### src/rtl/fp_pkg.sv
// ============================================================================
//  Module      : fp_pkg
//  Description : Shared constants and helpers for the floating-point shifter.
//  Revision    : 1.0  initial release
// ============================================================================
`default_nettype none

package fp_pkg;

    // Shift direction encoding on the dir port
    localparam logic SHIFT_LEFT  = 1'b0;
    localparam logic SHIFT_RIGHT = 1'b1;

    // Number of register stages for a shifter of 'levels' levels with a
    // register after every 'reg_every' levels: ceil(levels / reg_every).
    // When reg_every is a power of two this reduces to a shift by its log2.
    function automatic int calc_stages(input int levels, input int reg_every);
        if ((reg_every & (reg_every - 1)) == 0)
            return (levels + reg_every - 1) >> $clog2(reg_every);
        return (levels + reg_every - 1) / reg_every;
    endfunction

endpackage : fp_pkg

`default_nettype wire

### src/rtl/fp_shift_level.sv
// ============================================================================
//  Module      : fp_shift_level
//  Description : One combinational level of the log shifter. Shifts by a
//                fixed AMOUNT when enabled and reports the OR of the bits
//                pushed out of the word.
//  Revision    : 1.0  initial release
// ============================================================================
`default_nettype none

module fp_shift_level
    import fp_pkg::*;
#(
    parameter int DATAWIDTH = 23,
    parameter int AMOUNT    = 1
) (
    input  logic [DATAWIDTH-1:0] value,
    input  logic                 enable,
    input  logic                 dir,
    input  logic                 fill,
    output logic [DATAWIDTH-1:0] shifted,
    output logic                 lost
);

    generate
        if (AMOUNT >= DATAWIDTH) begin : g_saturate
            // Whole word leaves: result is all fill bits, every bit is lost
            always_comb begin
                shifted = value;
                lost    = 1'b0;
                if (enable) begin
                    shifted = (dir == SHIFT_RIGHT) ? {DATAWIDTH{fill}} : '0;
                    lost    = |value;
                end
            end
        end else begin : g_partial
            localparam logic [DATAWIDTH-1:0] c_ones      = '1;
            // Bits that leave through the bottom on a right shift
            localparam logic [DATAWIDTH-1:0] c_low_mask  = ~(c_ones << AMOUNT);
            // Bits that leave through the top on a left shift; also the
            // vacated positions that take the fill on a right shift
            localparam logic [DATAWIDTH-1:0] c_high_mask = ~(c_ones >> AMOUNT);

            // Fixed-distance shift plus lost-bit detection
            always_comb begin
                shifted = value;
                lost    = 1'b0;
                if (enable) begin
                    if (dir == SHIFT_RIGHT) begin
                        shifted = (value >> AMOUNT) | (fill ? c_high_mask : '0);
                        lost    = |(value & c_low_mask);
                    end else begin
                        shifted = value << AMOUNT;
                        lost    = |(value & c_high_mask);
                    end
                end
            end
        end
    endgenerate

endmodule : fp_shift_level

`default_nettype wire

### src/rtl/fp_shift_pipe.sv
// ============================================================================
//  Module      : fp_shift_pipe
//  Description : Pipelined bidirectional barrel shifter with arithmetic mode,
//                sticky/overflow flag, tag passthrough and valid/ready flow
//                control. Levels are applied LSB-first; a register stage
//                follows every REG_EVERY levels, the last one drives outputs.
//  Revision    : 1.0  initial release
// ============================================================================
`default_nettype none

module fp_shift_pipe
    import fp_pkg::*;
#(
    parameter int DATAWIDTH  = 23,
    parameter int SHIFTWIDTH = 8,
    parameter int REG_EVERY  = 2,
    parameter int TAGWIDTH   = 4
) (
    input  logic                  clk,
    input  logic                  rst,
    input  logic                  in_valid,
    output logic                  in_ready,
    input  logic [DATAWIDTH-1:0]  val,
    input  logic [SHIFTWIDTH-1:0] count,
    input  logic                  dir,
    input  logic                  arith,
    input  logic [TAGWIDTH-1:0]   tag,
    output logic                  out_valid,
    input  logic                  out_ready,
    output logic [DATAWIDTH-1:0]  val_o,
    output logic                  sticky_o,
    output logic                  ovf_o,
    output logic [TAGWIDTH-1:0]   tag_o
);

    localparam int P = calc_stages(SHIFTWIDTH, REG_EVERY);

    // Stage registers
    logic                  r_vld   [P];
    logic [DATAWIDTH-1:0]  r_val   [P];
    logic [SHIFTWIDTH-1:0] r_cnt   [P];
    logic                  r_dir   [P];
    logic                  r_arith [P];
    logic                  r_sign  [P];
    logic                  r_flag  [P];
    logic [TAGWIDTH-1:0]   r_tag   [P];

    // What feeds each stage: the input ports for stage 0, else the stage before
    logic                  w_src_vld   [P];
    logic [DATAWIDTH-1:0]  w_src_val   [P];
    logic [SHIFTWIDTH-1:0] w_src_cnt   [P];
    logic                  w_src_dir   [P];
    logic                  w_src_arith [P];
    logic                  w_src_sign  [P];
    logic                  w_src_flag  [P];
    logic [TAGWIDTH-1:0]   w_src_tag   [P];
    logic                  w_adv       [P];

    // Per-level datapath chain
    logic [DATAWIDTH-1:0]  w_lvi  [SHIFTWIDTH];
    logic [DATAWIDTH-1:0]  w_lvo  [SHIFTWIDTH];
    logic                  w_lfi  [SHIFTWIDTH];
    logic                  w_lfo  [SHIFTWIDTH];
    logic                  w_lost [SHIFTWIDTH];

    genvar s, k;

    generate
        for (s = 0; s < P; s++) begin : g_src
            if (s == 0) begin : g_from_input
                assign w_src_vld[s]   = in_valid;
                assign w_src_val[s]   = val;
                assign w_src_cnt[s]   = count;
                assign w_src_dir[s]   = dir;
                assign w_src_arith[s] = arith;
                assign w_src_sign[s]  = val[DATAWIDTH-1];
                assign w_src_flag[s]  = 1'b0;
                assign w_src_tag[s]   = tag;
            end else begin : g_from_stage
                assign w_src_vld[s]   = r_vld[s-1];
                assign w_src_val[s]   = r_val[s-1];
                assign w_src_cnt[s]   = r_cnt[s-1];
                assign w_src_dir[s]   = r_dir[s-1];
                assign w_src_arith[s] = r_arith[s-1];
                assign w_src_sign[s]  = r_sign[s-1];
                assign w_src_flag[s]  = r_flag[s-1];
                assign w_src_tag[s]   = r_tag[s-1];
            end

            // Ready ripples back from the output so a full pipe still moves
            // every cycle the consumer takes a result
            if (s == P - 1) begin : g_adv_out
                assign w_adv[s] = !r_vld[s] || out_ready;
            end else begin : g_adv_mid
                assign w_adv[s] = !r_vld[s] || w_adv[s+1];
            end
        end

        for (k = 0; k < SHIFTWIDTH; k++) begin : g_level
            localparam int S = k / REG_EVERY;

            if (k % REG_EVERY == 0) begin : g_head
                assign w_lvi[k] = w_src_val[S];
                assign w_lfi[k] = w_src_flag[S];
            end else begin : g_chain
                assign w_lvi[k] = w_lvo[k-1];
                assign w_lfi[k] = w_lfo[k-1];
            end

            fp_shift_level #(
                .DATAWIDTH (DATAWIDTH),
                .AMOUNT    (1 << k)
            ) u_level (
                .value   (w_lvi[k]),
                .enable  (w_src_cnt[S][k]),
                .dir     (w_src_dir[S]),
                .fill    (w_src_arith[S] & w_src_sign[S]),
                .shifted (w_lvo[k]),
                .lost    (w_lost[k])
            );

            // One running flag serves as sticky or overflow depending on dir
            assign w_lfo[k] = w_lfi[k] | w_lost[k];
        end

        for (s = 0; s < P; s++) begin : g_stage
            localparam int LAST = (((s + 1) * REG_EVERY < SHIFTWIDTH) ?
                                   (s + 1) * REG_EVERY : SHIFTWIDTH) - 1;

            // Capture this stage's levels; payload only moves with a valid op
            // so a stalled or drained output keeps its last result
            always_ff @(posedge clk or posedge rst) begin
                if (rst) begin
                    r_vld[s]   <= 1'b0;
                    r_val[s]   <= '0;
                    r_cnt[s]   <= '0;
                    r_dir[s]   <= 1'b0;
                    r_arith[s] <= 1'b0;
                    r_sign[s]  <= 1'b0;
                    r_flag[s]  <= 1'b0;
                    r_tag[s]   <= '0;
                end else if (w_adv[s]) begin
                    r_vld[s] <= w_src_vld[s];
                    if (w_src_vld[s]) begin
                        r_val[s]   <= w_lvo[LAST];
                        r_cnt[s]   <= w_src_cnt[s];
                        r_dir[s]   <= w_src_dir[s];
                        r_arith[s] <= w_src_arith[s];
                        r_sign[s]  <= w_src_sign[s];
                        r_flag[s]  <= w_lfo[LAST];
                        r_tag[s]   <= w_src_tag[s];
                    end
                end
            end
        end
    endgenerate

    assign in_ready  = w_adv[0];
    assign out_valid = r_vld[P-1];
    assign val_o     = r_val[P-1];
    assign tag_o     = r_tag[P-1];
    assign sticky_o  = r_flag[P-1] & (r_dir[P-1] == SHIFT_RIGHT);
    assign ovf_o     = r_flag[P-1] & (r_dir[P-1] == SHIFT_LEFT);

    // Control fields of the output stage have no consumer downstream
    logic w_unused;
    assign w_unused = ^{r_cnt[P-1], r_arith[P-1], r_sign[P-1]};

endmodule : fp_shift_pipe

`default_nettype wire

### config.mk
export PLATFORM = ihp-sg13g2
export DESIGN_NAME = fp_shift_pipe
export DESIGN_NICKNAME = d
export VERILOG_FILES = /design/src/rtl/fp_pkg.sv /design/src/rtl/fp_shift_level.sv /design/src/rtl/fp_shift_pipe.sv
export SDC_FILE = /design/constraint.sdc
export NUM_CORES = 1
export LEC_CHECK = 0
export BUFFER_PORTS_ARGS = -buffer_cell sg13g2_buf_2
export CORE_MARGIN = 17
export CORE_UTILIZATION = 55
export CTS_BUF_LIST = sg13g2_buf_4
export DETAILED_ROUTE_END_ITERATION = 10
export HOLD_SLACK_MARGIN = 0.15
export PLACE_DENSITY_LB_ADDON = 0.15
export REMOVE_ABC_BUFFERS = 1
export SETUP_SLACK_MARGIN = 0.3
export SLEW_MARGIN = 20
export SYNTH_ARGS = -nofsm -noshare
export SYNTH_HDL_FRONTEND = slang
export SYNTH_SLANG_ARGS = --single-unit
### constraint.sdc
create_clock -name clk -period 3.79 [get_ports clk]
set_clock_uncertainty 0.15 [all_clocks]
set_input_delay 0 -clock clk [delete_from_list [all_inputs] [get_ports clk]]
set_output_delay 0 -clock clk [all_outputs]
set_load 0.01 [all_outputs]
### ihp-sg13g2_excerpts/config.mk
# Excerpt of ihp-sg13g2/config.mk
# The design's config.mk overrides what is set with ?=.
export DONT_USE_CELLS += \
sg13g2_lgcp_1 \
sg13g2_sighold \
sg13g2_slgcp_1 \
sg13g2_dfrbp_2
export IO_PLACER_V ?= Metal2
export IO_PLACER_H ?= Metal3
export CORE_MARGIN ?= 17.5
export PLACE_DENSITY ?= 0.65
export MIN_ROUTING_LAYER    ?= Metal2
export MAX_ROUTING_LAYER    ?= Metal5
### ihp-sg13g2_excerpts/tech.lef
# Excerpt of ihp-sg13g2/lef/sg13g2_tech.lef
LAYER Metal2
  TYPE ROUTING ;
  DIRECTION VERTICAL ;
  PITCH 0.48 ;
  WIDTH 0.20 ;
END Metal2
LAYER Metal3
  TYPE ROUTING ;
  DIRECTION HORIZONTAL ;
  PITCH 0.42 ;
  WIDTH 0.20 ;
END Metal3
LAYER Metal4
  TYPE ROUTING ;
  DIRECTION VERTICAL ;
  PITCH 0.48 ;
  WIDTH 0.20 ;
END Metal4
LAYER Metal5
  TYPE ROUTING ;
  DIRECTION HORIZONTAL ;
  PITCH 0.42 ;
  WIDTH 0.20 ;
END Metal5
# Excerpt of ihp-sg13g2/lef/sg13g2_stdcell.lef
SITE CoreSite
  CLASS CORE ;
  SIZE 0.48 BY 3.78 ;
END CoreSite
### ihp-sg13g2_excerpts/setRC.tcl
# Excerpt of ihp-sg13g2/setRC.tcl
# kohm/um and pF/um, for estimates until the routed wires are extracted.
set_layer_rc -layer Metal2 -resistance 2.53519E-03 -capacitance 1.69121E-04
set_layer_rc -layer Metal3 -resistance 1.54329E-03 -capacitance 1.82832E-04
set_layer_rc -layer Metal4 -resistance 6.31424E-04 -capacitance 1.66454E-04
set_layer_rc -layer Metal5 -resistance 6.84051E-04 -capacitance 8.57431E-05
set_wire_rc -signal -resistance 2.07259E-03 -capacitance 1.73072E-04
set_wire_rc -clock -resistance 2.48603E-03 -capacitance 1.44812E-04
### ihp-sg13g2_excerpts/cells.lib
/* Parts of the Liberty data used for synthesis and timing (excerpt, values as in the source). It
   holds, for a selection of cell families, the type with the most instances after synthesis (run
   1). Some cells of the worst setup path after layout (run 1) are included. Delay tables are given
   for some arcs of that path, cut to the rows and columns near its slews and loads. Of an arc's
   conditions, only those that set its delay on the path are kept. The other tables are samples, cut
   to their first index points. Other cells, attributes and tables are omitted. */
/* ihp-sg13g2/lib/sg13g2_stdcell_typ_1p20V_25C.lib */
library (sg13g2_stdcell_typ_1p20V_25C) {
  delay_model : table_lookup;
  capacitive_load_unit (1,pf);
  leakage_power_unit : "1pW";
  time_unit : "1ns";
  voltage_unit : "1V";
  input_threshold_pct_fall : 50;
  input_threshold_pct_rise : 50;
  nom_temperature : 25;
  nom_voltage : 1.2;
  output_threshold_pct_fall : 50;
  output_threshold_pct_rise : 50;
  slew_lower_threshold_pct_fall : 20;
  slew_lower_threshold_pct_rise : 20;
  slew_upper_threshold_pct_fall : 80;
  slew_upper_threshold_pct_rise : 80;
  operating_conditions (sg13g2_stdcell_typ_1p20V_25C) {
    process : 1;
    temperature : 25;
    voltage : 1.2;
  }
  power_lut_template (POWER_7x7ds1) {
    variable_1 : input_transition_time;
    variable_2 : total_output_net_capacitance;
  }
  lu_table_template (TIMING_DELAY_7x7ds1) {
    variable_1 : input_net_transition;
    variable_2 : total_output_net_capacitance;
  }
  power_lut_template (passive_POWER_7x1ds1) {
    variable_1 : input_transition_time;
  }
  cell (sg13g2_a21oi_1) {
    area : 9.072;
    pin (Y) {
      direction : "output";
      function : "!((A1*A2)+B1)";
      timing () {
        related_pin : "B1";
        timing_sense : negative_unate;
        timing_type : combinational;
        when : "(A1 * !A2)";
        cell_rise (TIMING_DELAY_7x7ds1) {
          index_1 ("0.0186, 0.0966");
          index_2 ("0.001, 0.0234");
          values ( \
            "0.0442518, 0.177882", \
            "0.0714742, 0.213119" \
          );
        }
      }
    }
    pin (A1) {
      direction : "input";
      capacitance : 0.00301392;
      rise_capacitance : 0.00298592;
      fall_capacitance : 0.00304192;
    }
    pin (A2) {
      direction : "input";
      capacitance : 0.00304949;
      rise_capacitance : 0.00309582;
      fall_capacitance : 0.00300316;
    }
    pin (B1) {
      direction : "input";
      capacitance : 0.00287829;
      rise_capacitance : 0.0029488;
      fall_capacitance : 0.00280779;
    }
  }
  cell (sg13g2_dfrbpq_1) {
    area : 48.9888;
    cell_leakage_power : 510.516;
    pin (Q) {
      direction : "output";
      function : "IQ";
    }
    pin (CLK) {
      direction : "input";
      capacitance : 0.00276968;
      rise_capacitance : 0.00296935;
      fall_capacitance : 0.00253673;
      internal_power () {
        rise_power (passive_POWER_7x1ds1) {
          index_1 ("0.0186, 0.0966");
          values ( \
            "0.0110468, 0.0106605" \
          );
        }
      }
    }
    pin (D) {
      direction : "input";
      capacitance : 0.00141962;
      rise_capacitance : 0.00140953;
      fall_capacitance : 0.00142972;
    }
    pin (RESET_B) {
      direction : "input";
      capacitance : 0.00508666;
      rise_capacitance : 0.00509659;
      fall_capacitance : 0.00507838;
    }
    ff (IQ,IQN) {
      clear : "RESET_B'";
      clocked_on : "CLK";
      next_state : "D";
    }
  }
  cell (sg13g2_dlygate4sd3_1) {
    area : 16.3296;
    pin (X) {
      direction : "output";
      function : "A";
      timing () {
        related_pin : "A";
        timing_sense : positive_unate;
        timing_type : combinational;
        cell_rise (TIMING_DELAY_7x7ds1) {
          index_1 ("0.0186, 0.0966");
          index_2 ("0.001, 0.0234");
          values ( \
            "0.345051, 0.422955", \
            "0.385669, 0.463611" \
          );
        }
      }
    }
    pin (A) {
      direction : "input";
      capacitance : 0.00150175;
      rise_capacitance : 0.00148316;
      fall_capacitance : 0.00152035;
    }
  }
  cell (sg13g2_mux2_1) {
    area : 18.144;
    cell_leakage_power : 246.339;
    pin (X) {
      direction : "output";
      function : "(!S*A0)+(S*A1)";
      timing () {
        related_pin : "S";
        timing_sense : negative_unate;
        timing_type : combinational;
        when : "(A0 * !A1)";
        cell_fall (TIMING_DELAY_7x7ds1) {
          index_1 ("0.174, 0.3294");
          index_2 ("0.001, 0.0234");
          values ( \
            "0.193266, 0.259153", \
            "0.223782, 0.289763" \
          );
        }
      }
      internal_power () {
        related_pin : "S";
        rise_power (POWER_7x7ds1) {
          index_1 ("0.0186, 0.0966");
          index_2 ("0.001, 0.0234, 0.039");
          values ( \
            "0.00907677, 0.00945737, 0.00948487", \
            "0.00898543, 0.00934673, 0.00940513" \
          );
        }
      }
    }
    pin (A0) {
      direction : "input";
      capacitance : 0.00278055;
      rise_capacitance : 0.00282301;
      fall_capacitance : 0.00273808;
    }
    pin (A1) {
      direction : "input";
      capacitance : 0.00288461;
      rise_capacitance : 0.0029269;
      fall_capacitance : 0.00284232;
    }
    pin (S) {
      direction : "input";
      capacitance : 0.00505031;
      rise_capacitance : 0.00509659;
      fall_capacitance : 0.00500403;
    }
  }
  cell (sg13g2_nand2_1) {
    area : 7.2576;
    cell_leakage_power : 81.2456;
    pin (Y) {
      direction : "output";
      function : "!(A*B)";
    }
    pin (A) {
      direction : "input";
      capacitance : 0.00288593;
      rise_capacitance : 0.00292764;
      fall_capacitance : 0.00284422;
    }
    pin (B) {
      direction : "input";
      capacitance : 0.00297812;
      rise_capacitance : 0.00309603;
      fall_capacitance : 0.0028602;
    }
  }
  cell (sg13g2_nor3_1) {
    area : 9.072;
    pin (Y) {
      direction : "output";
      function : "!(A+B+C)";
      timing () {
        related_pin : "C";
        timing_sense : negative_unate;
        timing_type : combinational;
        cell_fall (TIMING_DELAY_7x7ds1) {
          index_1 ("0.0186, 0.0966");
          index_2 ("0.001, 0.0234, 0.039");
          values ( \
            "0.0238641, 0.073307, 0.106512", \
            "0.0474234, 0.119443, 0.155677" \
          );
        }
      }
    }
    pin (A) {
      direction : "input";
      capacitance : 0.00301098;
      rise_capacitance : 0.00297013;
      fall_capacitance : 0.00305182;
    }
    pin (B) {
      direction : "input";
      capacitance : 0.00302226;
      rise_capacitance : 0.00301265;
      fall_capacitance : 0.00303188;
    }
    pin (C) {
      direction : "input";
      capacitance : 0.00289876;
      rise_capacitance : 0.00297618;
      fall_capacitance : 0.00282134;
    }
  }
  cell (sg13g2_o21ai_1) {
    area : 9.072;
    cell_leakage_power : 126.64;
    pin (Y) {
      direction : "output";
      function : "!((A1+A2)*B1)";
      timing () {
        related_pin : "A2";
        timing_sense : negative_unate;
        timing_type : combinational;
        cell_fall (TIMING_DELAY_7x7ds1) {
          index_1 ("0.0186, 0.0966");
          index_2 ("0.001, 0.0234");
          values ( \
            "0.0393224, 0.133673", \
            "0.0625656, 0.168741" \
          );
        }
      }
    }
    pin (A1) {
      direction : "input";
      capacitance : 0.00337155;
      rise_capacitance : 0.00346418;
      fall_capacitance : 0.00327892;
    }
    pin (A2) {
      direction : "input";
      capacitance : 0.0033406;
      rise_capacitance : 0.00352754;
      fall_capacitance : 0.00315366;
    }
    pin (B1) {
      direction : "input";
      capacitance : 0.00320963;
      rise_capacitance : 0.00329962;
      fall_capacitance : 0.00311964;
    }
  }
}
# The excerpt's cells in the synthesized netlist (run 1)
# synth_cells_by_type
cell,n,area_um2
dfrbpq_1,138,6760.5
mux2_1,118,2141.0
o21ai_1,111,1007.0
nand2_1,93,675.0
a21oi_1,80,725.8
nor3_1,20,181.4
types not in the excerpt (26),277,3266.9
all cells,837,14757.5

# Slew, load and delay along the final worst setup path (run 1)
# Extracted parasitics: loads include the wires, and delays are computed at the effective capacitance, not at the whole load.
# layout_path_start
path_kind,input port to flip-flop
port_arrival_ns,0.0000
# layout_path_arcs
cell,arc,edge_in_out,wire_delay_in_ns,input_slew_ns,load_pF,cell_delay_ns
dlygate4sd3_1,A to X,rise to rise,0.0000,0.0001,0.0043,0.3468
buf_2,A to X,rise to rise,0.0000,0.0390,0.0127,0.0838
buf_1,A to X,rise to rise,0.0001,0.0370,0.0476,0.1904
buf_1,A to X,rise to rise,0.0009,0.1985,0.0436,0.2318
buf_1,A to X,rise to rise,0.0004,0.1829,0.0280,0.1853
buf_1,A to X,rise to rise,0.0001,0.1206,0.0467,0.2205
buf_1,A to X,rise to rise,0.0008,0.1950,0.0499,0.2486
mux2_1,S to X,rise to fall,0.0006,0.2082,0.0053,0.2125
nor2_1,B to Y,fall to rise,0.0001,0.0413,0.0060,0.0725
nor3_1,C to Y,rise to fall,0.0001,0.0734,0.0029,0.0458
dlygate4sd3_1,A to X,fall to fall,0.0000,0.0478,0.0036,0.3840
a21oi_1,B1 to Y,fall to rise,0.0000,0.0385,0.0021,0.0580
dlygate4sd3_1,A to X,rise to rise,0.0000,0.0476,0.0046,0.3728
o21ai_1,A2 to Y,rise to fall,0.0000,0.0403,0.0017,0.0487
# layout_path_end
arrival_time_ns,2.7048
t_required_ns,3.8966
slack_ns,1.1919

==> flow_metrics.env, run 1 <==
export IMPL_status="finished, violations left"
export IMPL_violations="max-fanout violations"
export IMPL_utilization_pct=68.7
export IMPL_synth_top_flop_cell="dfrbpq_1"
export IMPL_place_hpwl_um=21100
export IMPL_htreeDepth=5
export IMPL_crit_path_top_delay_cell="dlygate4sd3_1"
export IMPL_pin_count=72
export IMPL_drv_slew=0
export IMPL_crit_required_ns=3.90
export IMPL_ys_types=32
export IMPL_crit_fanout=8
export IMPL_die_w_um=198
export IMPL_power_switching_mw=1.18
export IMPL_dpl_cell_count=928
export IMPL_cp_arrival_ns=2.70
export IMPL_synth_top_area_share_pct=45.8
export IMPL_core_sq_um=25900
export IMPL_drv_fanout=1
export IMPL_syn_inst=837
export IMPL_clock_latency_ns=0.38
export IMPL_grt_util_all_layers_pct=9.87
export IMPL_slew_headroom_pct=87.0
export IMPL_cts_sinks=138
export IMPL_min_period_ns=2.60
export IMPL_cp_end_kind="register"
export IMPL_worstPathCellList="dlygate4sd3_1 -> buf_2 -> buf_1 -> buf_1 -> buf_1 -> buf_1 -> buf_1 -> mux2_1 -> nor2_1 -> nor3_1 -> dlygate4sd3_1 -> a21oi_1 -> dlygate4sd3_1 -> o21ai_1"
export IMPL_pre_cts_slack_ns=1.81
export IMPL_synth_xor_area_share_pct=0
export IMPL_crit_path_max_incr_delay_ns=0.38
export IMPL_p_int_mw=3.67
export IMPL_start_kind="input port"
export IMPL_wl_metal4_um=1940
export IMPL_rsz0062_at_grt="false"
export IMPL_synth_simple_gate_area_share_pct=13.8
export IMPL_root_buffer="buf_4"
export IMPL_drt_wl_total_um=28500
export IMPL_grt_pass1_vias=7276
export IMPL_start_util_pct=57.0
export IMPL_areaGrowthSynthToFinish_pct=20.6
export IMPL_power_frac_comb_pct=24.9
export IMPL_total_power_mw=4.85
export IMPL_avgSynthCellArea_sq_um=17.6
export IMPL_grt_max_degree=17
export IMPL_powerDensity_nw_per_um2=273
export IMPL_wire_per_inst_um=25.8
export IMPL_overflow=0
export IMPL_maxCapViolCount=0
export IMPL_max_freq_mhz=385
export IMPL_path_class="in2reg"
export IMPL_synthTopCellsByArea="dfrbpq_1 46%, mux2_1 15%, o21ai_1 6.8%"
export IMPL_synthMuxAreaShare_pct=17.9
export IMPL_power_frac_clock_pct=17.6
export IMPL_antenna_found_initial=0
export IMPL_syn_area_sq_um=14800
export IMPL_ys_ff_latch=138
export IMPL_grt_pass1_wl_um=46500
export IMPL_p_seq_share_pct=57.4
export IMPL_seq_area_frac_synth_pct=45.8
export IMPL_portBuffers=71
export IMPL_wl_metal2_um=15300
export IMPL_routed_top_layer="Metal5"
export IMPL_cpLargestDelayFamily="buffers and inverters"
export IMPL_vias=7252
export IMPL_die_area_sq_um=39100
export IMPL_n_antenna_cell=0
export IMPL_sw_frac_of_total_pct=24.3
export IMPL_crit_top_cell="buf_1"
export IMPL_drive_gt1_share_pct=11.7
export IMPL_hold_class="reg2reg"
export IMPL_final_nets=1135
export IMPL_critPathBufInv=9
export IMPL_fillers=1178
export IMPL_yosysTopAreaCell="dfrbpq_1"
export IMPL_rows=42
export IMPL_drc_errors=0
export IMPL_cts_resized=0
export IMPL_ys_warnings_count=1
export IMPL_fin_cells=1102
export IMPL_worst_slew_pin_slew_ns=0.326
export IMPL_setup_viol=0
export IMPL_ant_nets=0
export IMPL_leakagePower_nw=643
export IMPL_synth_comb_area_leader="multiplexers"
export IMPL_clkTransAtPathRegs_ns=0.04
export IMPL_die_h_um=198
export IMPL_cts_buffers=49
export IMPL_drtIter0Drc=481
export IMPL_drt_pre_antenna_iters=4
export IMPL_cts_tree="done"
export IMPL_via_per_inst=6.58
export IMPL_metal3RoutedLength_um=11200
export IMPL_min_period_over_period_pct=68.6
export IMPL_max_vdd_ir_drop_v=0.00257
export IMPL_synth_compound_area_share_pct=15.2
export IMPL_report_final_hold_viol_count=0
export IMPL_tns_ns=0
export IMPL_gp_congestion=0.571
export IMPL_clockBufferDepth=3
export IMPL_nWellTaps=0
export IMPL_worst_slack_ns=1.19
==> synthesized netlist by cell type (2+ instances only) <==
cell and instances:
a21o_1 9, a21oi_1 80, a221oi_1 11, a22oi_1 22
and2_1 13, buf_1 32, buf_16 3, buf_2 26
buf_4 12, buf_8 9, dfrbpq_1 138, inv_1 13
inv_2 2, mux2_1 118, mux4_1 13, nand2_1 93
nand2b_1 11, nand3_1 12, nor2_1 38, nor2_2 2
nor2b_1 21, nor3_1 20, nor4_1 10, nor4_2 4
o21ai_1 111, or2_1 4, or4_1 5
==> flip-flops by register name (all words and copies together), names as in the netlist <==
register,count
val_o,23
r_sign,3
r_vld,3
tag_o,4
r_val,69
r_cnt,12
r_tag,12
r_flag,4
out_valid,1
r_dir,4
r_arith,3
==> metrics by stage <==
step	cell area, sq um	hold WS (ns)
3_3_place_gp	15200	0.0223
3_5_place_dp	15200	0.0235
5_1_grt	17800	0.166
4_1_cts	17800	0.150
2_1_floorplan	13800	-0.0532
6_report	17800	0.145
==> layer usage <==
| metal | up-vias | global-route usage, % |
|---|---|---|
| Metal1 | 3640 | - |
| Metal4 | 2 | 0.701 |
| Metal5 | - | 0 |
| Metal3 | 291 | 13.9 |
| Metal2 | 3319 | 26.3 |
==> final timing paths <==
path / from / to / slack, ns / depth (start not counted)
worst max-delay path: dir / r_val[82] / 1.19 / 14
worst min-delay path: val_o[19] / val_o[19] / 0.14 / 2
worst max register to register: out_valid / r_cnt[30] / 1.80 / 8
worst min register to register: val_o[19] / val_o[19] / 0.14 / 2
max in group asynchronous: rst / val_o[17] / 2.35 / 7
min in group asynchronous: rst / r_tag[8] / 0.22 / 3
==> cell usage in the layout (no fill, tap or decap), types with 2 or more instances in the layout <==
master,instances
nor3_1,20
mux4_1,13
dfrbpq_1,138
o21ai_1,111
buf_4,49
and2_1,13
nor4_1,10
dlygate4sd3_1,115
nor4_2,4
nand3_1,12
nor2_1,38
or2_1,4
nor2b_1,21
inv_2,2
nand2b_1,11
a221oi_1,11
nand2_1,93
a21oi_1,80
or4_1,5
mux2_1,118
a21o_1,9
a22oi_1,22
buf_2,72
nor2_2,2
buf_1,101
inv_1,23
==> layout make-up <==
class / count / area (sq um) / share of cell area (%)
multi-input cells: 602 / 6920 / 38.9
flip-flops and latches: 138 / 6760 / 38.0
repair buffers: 288 / 3260 / 18.3
clock buffers: 49 / 711 / 4.00
inverters: 15 / 85.3 / 0.479
clock inverters: 10 / 54.4 / 0.306
==> power by group through the flow <==
stage	registers (mW)	clock network (mW)	logic, mW
finish	2.79	0.856	1.21
global route	2.83	0.945	1.33
CTS	2.79	0.868	1.20
detailed placement	2.81	0	1.03
global placement	2.80	0	1.01
floorplan	2.79	0	0.664
==> worst reg2reg max path, delay by kind of cell, from the launching register on <==
| kind | cells | stage delay (ns) |
|---|---|---|
| buffers and inverters | 4 | 0.77 |
| DFF | 1 | 0.20 |
| muxes | 1 | 0.20 |
| and+or+nand+nor | 3 | 0.55 |
==> logic make-up (layout without fill, tap and decap cells) <==
group / count (synthesis) / after routing
AO/OA/AOI/OAI: 233 / 233
buffers and inverters: 97 / 362
flip-flops: 138 / 138
multiplexers: 131 / 131
AND/OR/NAND/NOR: 238 / 238
==> timing repair <==
action / CTS / global route
hold buffers: 115 / 0
endpoints found under the setup margin: 0 / 0
endpoints found under the hold margin: 109 / 0
setup buffers: 0 / 0
(Power assumes the default switching activity.)
==> run 2: changes to the inputs <==
==> constraint.sdc (replaced) <==
create_clock -name clk -period 2.7 [get_ports clk]
set_clock_uncertainty 0.15 [all_clocks]
set_input_delay 0 -clock clk [delete_from_list [all_inputs] [get_ports clk]]
set_output_delay 0 -clock clk [all_outputs]
set_load 0.01 [all_outputs]
==> run 2 against run 1 <==
Effect of this change:
- the run still ends with max-fanout violations unresolved
- non-clock buffer count up 14
- cell count up 1.3%
- critical endpoint is now r_val[91]
- worst hold slack got worse by 0.0033 ns
- die area unchanged
- design area grew 0.98%
- critical path depth is 3 lower
- first-iteration DRC count increased by 5.8%
- global-route usage rose by 0.58 points
- register-to-register slack got worse by 0.85 ns
- wire length rose by 7.5%
- clock power rose by 40%
- count of clock-buffer cells in the layout unchanged
==> flow_metrics.env, run 2 (same netlist as run 1, synthesis figures left out) <==
export IMPL_fillers=1192
export IMPL_drtIter0Drc=509
export IMPL_die_h_um=198
export IMPL_portBuffers=71
export IMPL_antenna_found_initial=0
export IMPL_drt_wl_total_um=30600
export IMPL_p_int_mw=5.16
export IMPL_overflow=0
export IMPL_min_period_ns=2.34
export IMPL_hold_class="reg2reg"
export IMPL_clkTransAtPathRegs_ns=0.04
export IMPL_path_class="in2reg"
export IMPL_worst_slew_pin_slew_ns=0.415
export IMPL_clockBufferDepth=3
export IMPL_place_hpwl_um=21900
export IMPL_vias=7451
export IMPL_powerDensity_nw_per_um2=380
export IMPL_via_per_inst=6.68
export IMPL_grt_use_metal4_pct=0.339
export IMPL_hold_slack_ns=0.142
export IMPL_worstHoldEndpoint="val_o[19]"
export IMPL_clock_latency_ns=0.39
export IMPL_regMostFlops="r_val"
export IMPL_grt_util_all_layers_pct=10.5
export IMPL_crit_required_ns=2.82
export IMPL_core_sq_um=25900
export IMPL_sw_frac_of_total_pct=24.5
export IMPL_final_area_sq_um=18000
export IMPL_setup_viol=0
export IMPL_grt_pass1_vias=7337
export IMPL_nWellTaps=0
export IMPL_grt_use_metal3_pct=14.6
export IMPL_drv_fanout=1
export IMPL_start_util_pct=57.0
export IMPL_wire_per_inst_um=27.4
export IMPL_grt_pass1_wl_um=48700
export IMPL_pin_count=72
export IMPL_status="finished, violations left"
export IMPL_ant_nets=0
export IMPL_root_buffer="buf_4"
export IMPL_r2r_start="r_vld[1]"
export IMPL_rsz0062_at_grt="false"
export IMPL_slew_headroom_pct=83.4
export IMPL_final_common_cell="dfrbpq_1"
export IMPL_hp_start="val_o[19]"
export IMPL_htreeDepth=5
export IMPL_cp_arrival_ns=2.46
export IMPL_power_frac_clock_pct=17.5
export IMPL_min_period_over_period_pct=86.7
export IMPL_min_path_cells=2
export IMPL_report_final_hold_viol_count=0
export IMPL_p_seq_share_pct=57.4
export IMPL_areaGrowthSynthToFinish_pct=21.8
export IMPL_n_antenna_cell=0
export IMPL_drv_slew=0
export IMPL_leakagePower_nw=633
export IMPL_max_vdd_ir_drop_v=0.00513
export IMPL_gp_congestion=0.585
export IMPL_final_cell_mix="138 x dfrbpq_1, 123 x dlygate4sd3_1, 118 x mux2_1, 111 x o21ai_1, 107 x buf_1"
export IMPL_power_frac_comb_pct=25.0
export IMPL_die_area_sq_um=39100
export IMPL_violations="max-fanout violations"
export IMPL_rows=42
export IMPL_timing_rr_end="r_val[69]"
export IMPL_crit_fanout=8
export IMPL_reg2regPathDepth=7
export IMPL_power_switching_mw=1.67
export IMPL_largest_reg_flops=69
export IMPL_cts_tree="done"
export IMPL_drive_gt1_share_pct=11.6
export IMPL_cts_buffers=49
export IMPL_placedInstanceArea_sq_um=15200
export IMPL_start_kind="input port"
export IMPL_max_freq_mhz=427
export IMPL_cts_sinks=138
export IMPL_final_nets=1149
export IMPL_top_usage_layer="Metal2"
export IMPL_metal2_usage_pct=28.5
export IMPL_die_w_um=198
export IMPL_drt_pre_antenna_iters=4
export IMPL_grt_max_degree=17
export IMPL_drc_errors=0
export IMPL_timing_reg2reg_setup_slack_ns=0.95
export IMPL_cp_end_kind="register"
export IMPL_maxCapViolCount=0
## run 2: changes by cell type in the layout (fill, tap and decap cells not counted)
cell,delta
buf_1,+6
dlygate4sd3_1,+8
## run 2: what timing repair did
item	in CTS	in global routing
endpoints found under the hold margin	98	0
endpoints found under the setup margin	0	1
hold buffers	123	0
resized for setup	0	1
setup buffers	0	0
## run 2: per-stage QoR
step / instances / power (mW) / utilization (%) / setup TNS [ns] / setup slack (ns)
finish: 1116 / 6.84 / 69.4 / 0 / 0.359
global route: 1116 / 7.18 / 69.4 / 0 / 0.320
CTS: 1116 / 6.85 / 69.4 / 0 / 0.390
detailed placement: 934 / 5.42 / 58.6 / 0 / 1.02
global placement: 934 / 5.36 / 58.6 / 0 / 1.07
floorplan: 755 / 4.84 / - / -1.91 / -0.0206
## run 2: how the worst max path moves through the flow
stage                         start         to  slack, ns  depth (start not counted)
final                           dir  r_val[91]       0.36                         11
after global routing            dir  r_val[91]       0.32                         11
after CTS                  count[0]  r_val[91]       0.39                         11
after detailed placement  r_cnt[26]  r_flag[2]       1.02                          7
after global placement     r_dir[3]  r_flag[2]       1.07                          7
after floorplan           out_valid  r_flag[2]      -0.02                          5
## run 2: per-layer routing
metal	up-vias	wire length, um
Metal2	3426	16300
Metal3	358	12100
Metal1	3660	-
Metal5	-	22
Metal4	7	2200
## run 2: area by class of cell
class / instances / area (sq um) / area share, %
multi-input cells: 602 / 6920 / 38.5
repair buffers: 302 / 3440 / 19.1
clock inverters: 10 / 54.4 / 0.303
inverters: 15 / 85.3 / 0.475
clock buffers: 49 / 711 / 3.96
flip-flops and latches: 138 / 6760 / 37.6
## run 2: power groups by stage
stage               clock (mW)  sequential, mW  combinational, mW
detailed placement           0            3.97               1.45
floorplan                    0            3.91              0.932
global placement             0            3.94               1.42
finish                    1.20            3.93               1.71
CTS                       1.22            3.93               1.70
global route              1.32            3.99               1.87
## run 2: critical path: stages
cell	delay (ns)
dlygate4sd3_1	0.35
buf_2	0.14
buf_1	0.21
mux2_1	0.21
mux2_1	0.12
dlygate4sd3_1	0.40
a22oi_1	0.08
dlygate4sd3_1	0.39
o21ai_1	0.06
dlygate4sd3_1	0.39
mux2_1	0.11
==> run 3: changes to the inputs <==
--- a/config.mk
+++ b/config.mk
@@ -17,4 +17,5 @@
 export SLEW_MARGIN = 20
 export SYNTH_ARGS = -nofsm -noshare
 export SYNTH_HDL_FRONTEND = slang
+export SYNTH_HIERARCHICAL = 1
 export SYNTH_SLANG_ARGS = --single-unit
==> run 3 against run 2 <==
Effect of this change:
- the flow still finishes with violations (max-fanout violations)
- highest routed layer unchanged
- power increased by 9.2%
- sequential share of layout area decreased by 0.96 points
- largest cell class unchanged
- worst setup slack improved by 0.38 ns
- wire length decreased by 4.9%
- synthesized cell count increased by 8.2%
- maximum frequency increased by 20%
==> flow_metrics.env, run 3 <==
export IMPL_hold_class="reg2reg"
export IMPL_violations="max-fanout violations"
export IMPL_seq_area_frac_synth_pct=41.0
export IMPL_synth_top_area_share_pct=41.0
export IMPL_gp_congestion=0.546
export IMPL_largest_reg_flops=69
export IMPL_via_per_inst=6.22
export IMPL_overflow=0
export IMPL_report_final_hold_viol_count=0
export IMPL_die_h_um=207
export IMPL_cts_buffers=49
export IMPL_path_class="in2reg"
export IMPL_powerDensity_nw_per_um2=405
export IMPL_multi_input_area_sq_um=7420
export IMPL_place_hpwl_um=21700
export IMPL_wire_per_inst_um=25.7
export IMPL_min_path_cells=2
export IMPL_die_area_sq_um=42900
export IMPL_regArea_sq_um=6760
export IMPL_n_antenna_cell=0
export IMPL_ant_nets=0
export IMPL_pin_count=72
export IMPL_reg2regPathDepth=9
export IMPL_maxCapViolCount=0
export IMPL_rsz0062_at_grt="false"
export IMPL_portBuffers=71
export IMPL_timing_reg2reg_setup_slack_ns=0.91
export IMPL_grt_pass1_vias=7429
export IMPL_syn_area_sq_um=16500
export IMPL_hold_slack_ns=0.158
export IMPL_start_util_pct=56.1
export IMPL_fillers=1449
export IMPL_final_common_cell="mux2_1"
export IMPL_yosys_cell_count_top_type="mux2_1"
export IMPL_crit_required_ns=2.82
export IMPL_netlist_top_cells_count="202 x mux2_1, 138 x dfrbpq_1, 113 x inv_1, 88 x o21ai_1, 51 x a21oi_1"
export IMPL_start_kind="input port"
export IMPL_hold_buffers=90
export IMPL_tns_ns=0
export IMPL_hp_start="r_flag[1]"
export IMPL_antenna_found_initial=0
export IMPL_drt_wl_total_um=29100
export IMPL_r2r_start="r_cnt[20]"
export IMPL_cp_arrival_ns=2.08
export IMPL_max_freq_mhz=511
export IMPL_worstHoldEndpoint="r_flag[1]"
export IMPL_clkTransAtPathRegs_ns=0.04
export IMPL_clock_latency_ns=0.40
export IMPL_ys_warnings_count=11
export IMPL_drt_pre_antenna_iters=4
export IMPL_ys_types=33
export IMPL_clockBufferDepth=3
export IMPL_crit_fanout=8
export IMPL_startpoint="count[0]"
export IMPL_avgSynthCellArea_sq_um=18.2
export IMPL_grt_pass1_wl_um=47300
export IMPL_setup_viol=0
export IMPL_max_vdd_ir_drop_v=0.00432
export IMPL_postCtsSetupBuffers=0
export IMPL_vias=7038
export IMPL_nWellTaps=0
export IMPL_cts_sinks=138
export IMPL_grt_max_degree=17
export IMPL_drc_errors=0
export IMPL_slew_headroom_pct=75.7
export IMPL_cp_end_kind="register"
export IMPL_rows=45
export IMPL_fin_cells=1132
export IMPL_areaGrowthSynthToFinish_pct=11.8
export IMPL_ys_ff_latch=138
export IMPL_final_cell_mix="202 x mux2_1, 138 x dfrbpq_1, 123 x inv_1, 95 x buf_1, 90 x dlygate4sd3_1"
export IMPL_dpl_cell_count=983
export IMPL_cts_tree="done"
export IMPL_regMostFlops="r_val"
export IMPL_worst_slew_pin_slew_ns=0.610
export IMPL_min_period_ns=1.96
export IMPL_status="finished, violations left"
export IMPL_drive_gt1_share_pct=17.5
export IMPL_core_sq_um=29400
export IMPL_placedInstanceArea_sq_um=16200
export IMPL_syn_inst=906
export IMPL_synth_top_flop_cell="dfrbpq_1"
export IMPL_leakagePower_nw=822
export IMPL_min_period_over_period_pct=72.5
export IMPL_timing_rr_end="r_flag[1]"
export IMPL_drtIter0Drc=368
export IMPL_drv_slew=0
export IMPL_synthTopCellsByArea="dfrbpq_1 41%, mux2_1 22%, o21ai_1 4.8%"
export IMPL_final_nets=1165
export IMPL_yosysTopAreaCell="dfrbpq_1"
export IMPL_htreeDepth=5
export IMPL_grt_util_all_layers_pct=9.23
export IMPL_die_w_um=207
export IMPL_root_buffer="buf_4"
export IMPL_final_area_sq_um=18400
export IMPL_drv_fanout=1
export IMPL_cts_resized=0
run 3: area by class of cell:
| class | instances | share of cell area (%) |
|---|---|---|
| Clock buffer | 49 | 3.86 |
| Clock inverter | 10 | 0.295 |
| Inverter | 117 | 3.55 |
| Multi-Input combinational cell | 558 | 40.2 |
| Sequential cell | 138 | 36.7 |
| Timing Repair Buffer | 260 | 15.4 |
run 3: power breakdown:
part           switching (mW)  internal (mW)  total, mW
sequential              0.405           3.66       4.06
clock                   0.546          0.672       1.22
combinational            1.07           1.11       2.18
total                    2.02           5.44       7.47
run 3: critical path, stage by stage:
cell,delay [ns]
dlygate4sd3_1,0.35
buf_2,0.12
buf_1,0.20
buf_1,0.20
nand3_1,0.11
o21ai_1,0.08
dlygate4sd3_1,0.43
inv_1,0.04
o21ai_1,0.08
dlygate4sd3_1,0.39
mux2_1,0.09
run 3: worst max-delay path by stage:
stage                end  depth (start not counted)
2_1_floorplan  out_valid                          1
4_1_cts        r_val[73]                          9
6_report       r_val[69]                         11
3_3_place_gp   r_flag[1]                          9
3_5_place_dp   r_flag[1]                          9
5_1_grt        r_val[69]                         11
run 3: cells by family (layout without fill, tap and decap cells):
kind of cell / count (synthesis) / count (layout) / share of synthesized area [%]
and+or+nand+nor: 146 / 146 / 8.69
muxes: 218 / 218 / 24.2
DFF: 138 / 138 / 41.0
AOI/OAI and AO/OA: 194 / 194 / 12.1
buffers and inverters: 210 / 436 / 14.0
run 3: per-layer routing:
| metal | global-route usage, % | up-vias | routed length, um |
|---|---|---|---|
| Metal1 | - | 3632 | - |
| Metal2 | 22.4 | 3234 | 15000 |
| Metal3 | 15.0 | 168 | 13100 |
| Metal4 | 0.330 | 4 | 1020 |
| Metal5 | 0 | - | 15 |
run 3: stage by stage:
| stage | setup slack (ns) | utilization (%) | power (mW) |
|---|---|---|---|
| 6_report | 0.743 | 62.7 | 7.47 |
| 5_1_grt | 0.660 | 62.7 | 7.87 |
| 4_1_cts | 0.770 | 62.7 | 7.47 |
| 3_5_place_dp | 0.936 | 55.1 | 6.15 |
| 3_3_place_gp | 1.01 | 55.1 | 6.09 |
| 2_1_floorplan | -0.0137 | - | 5.49 |
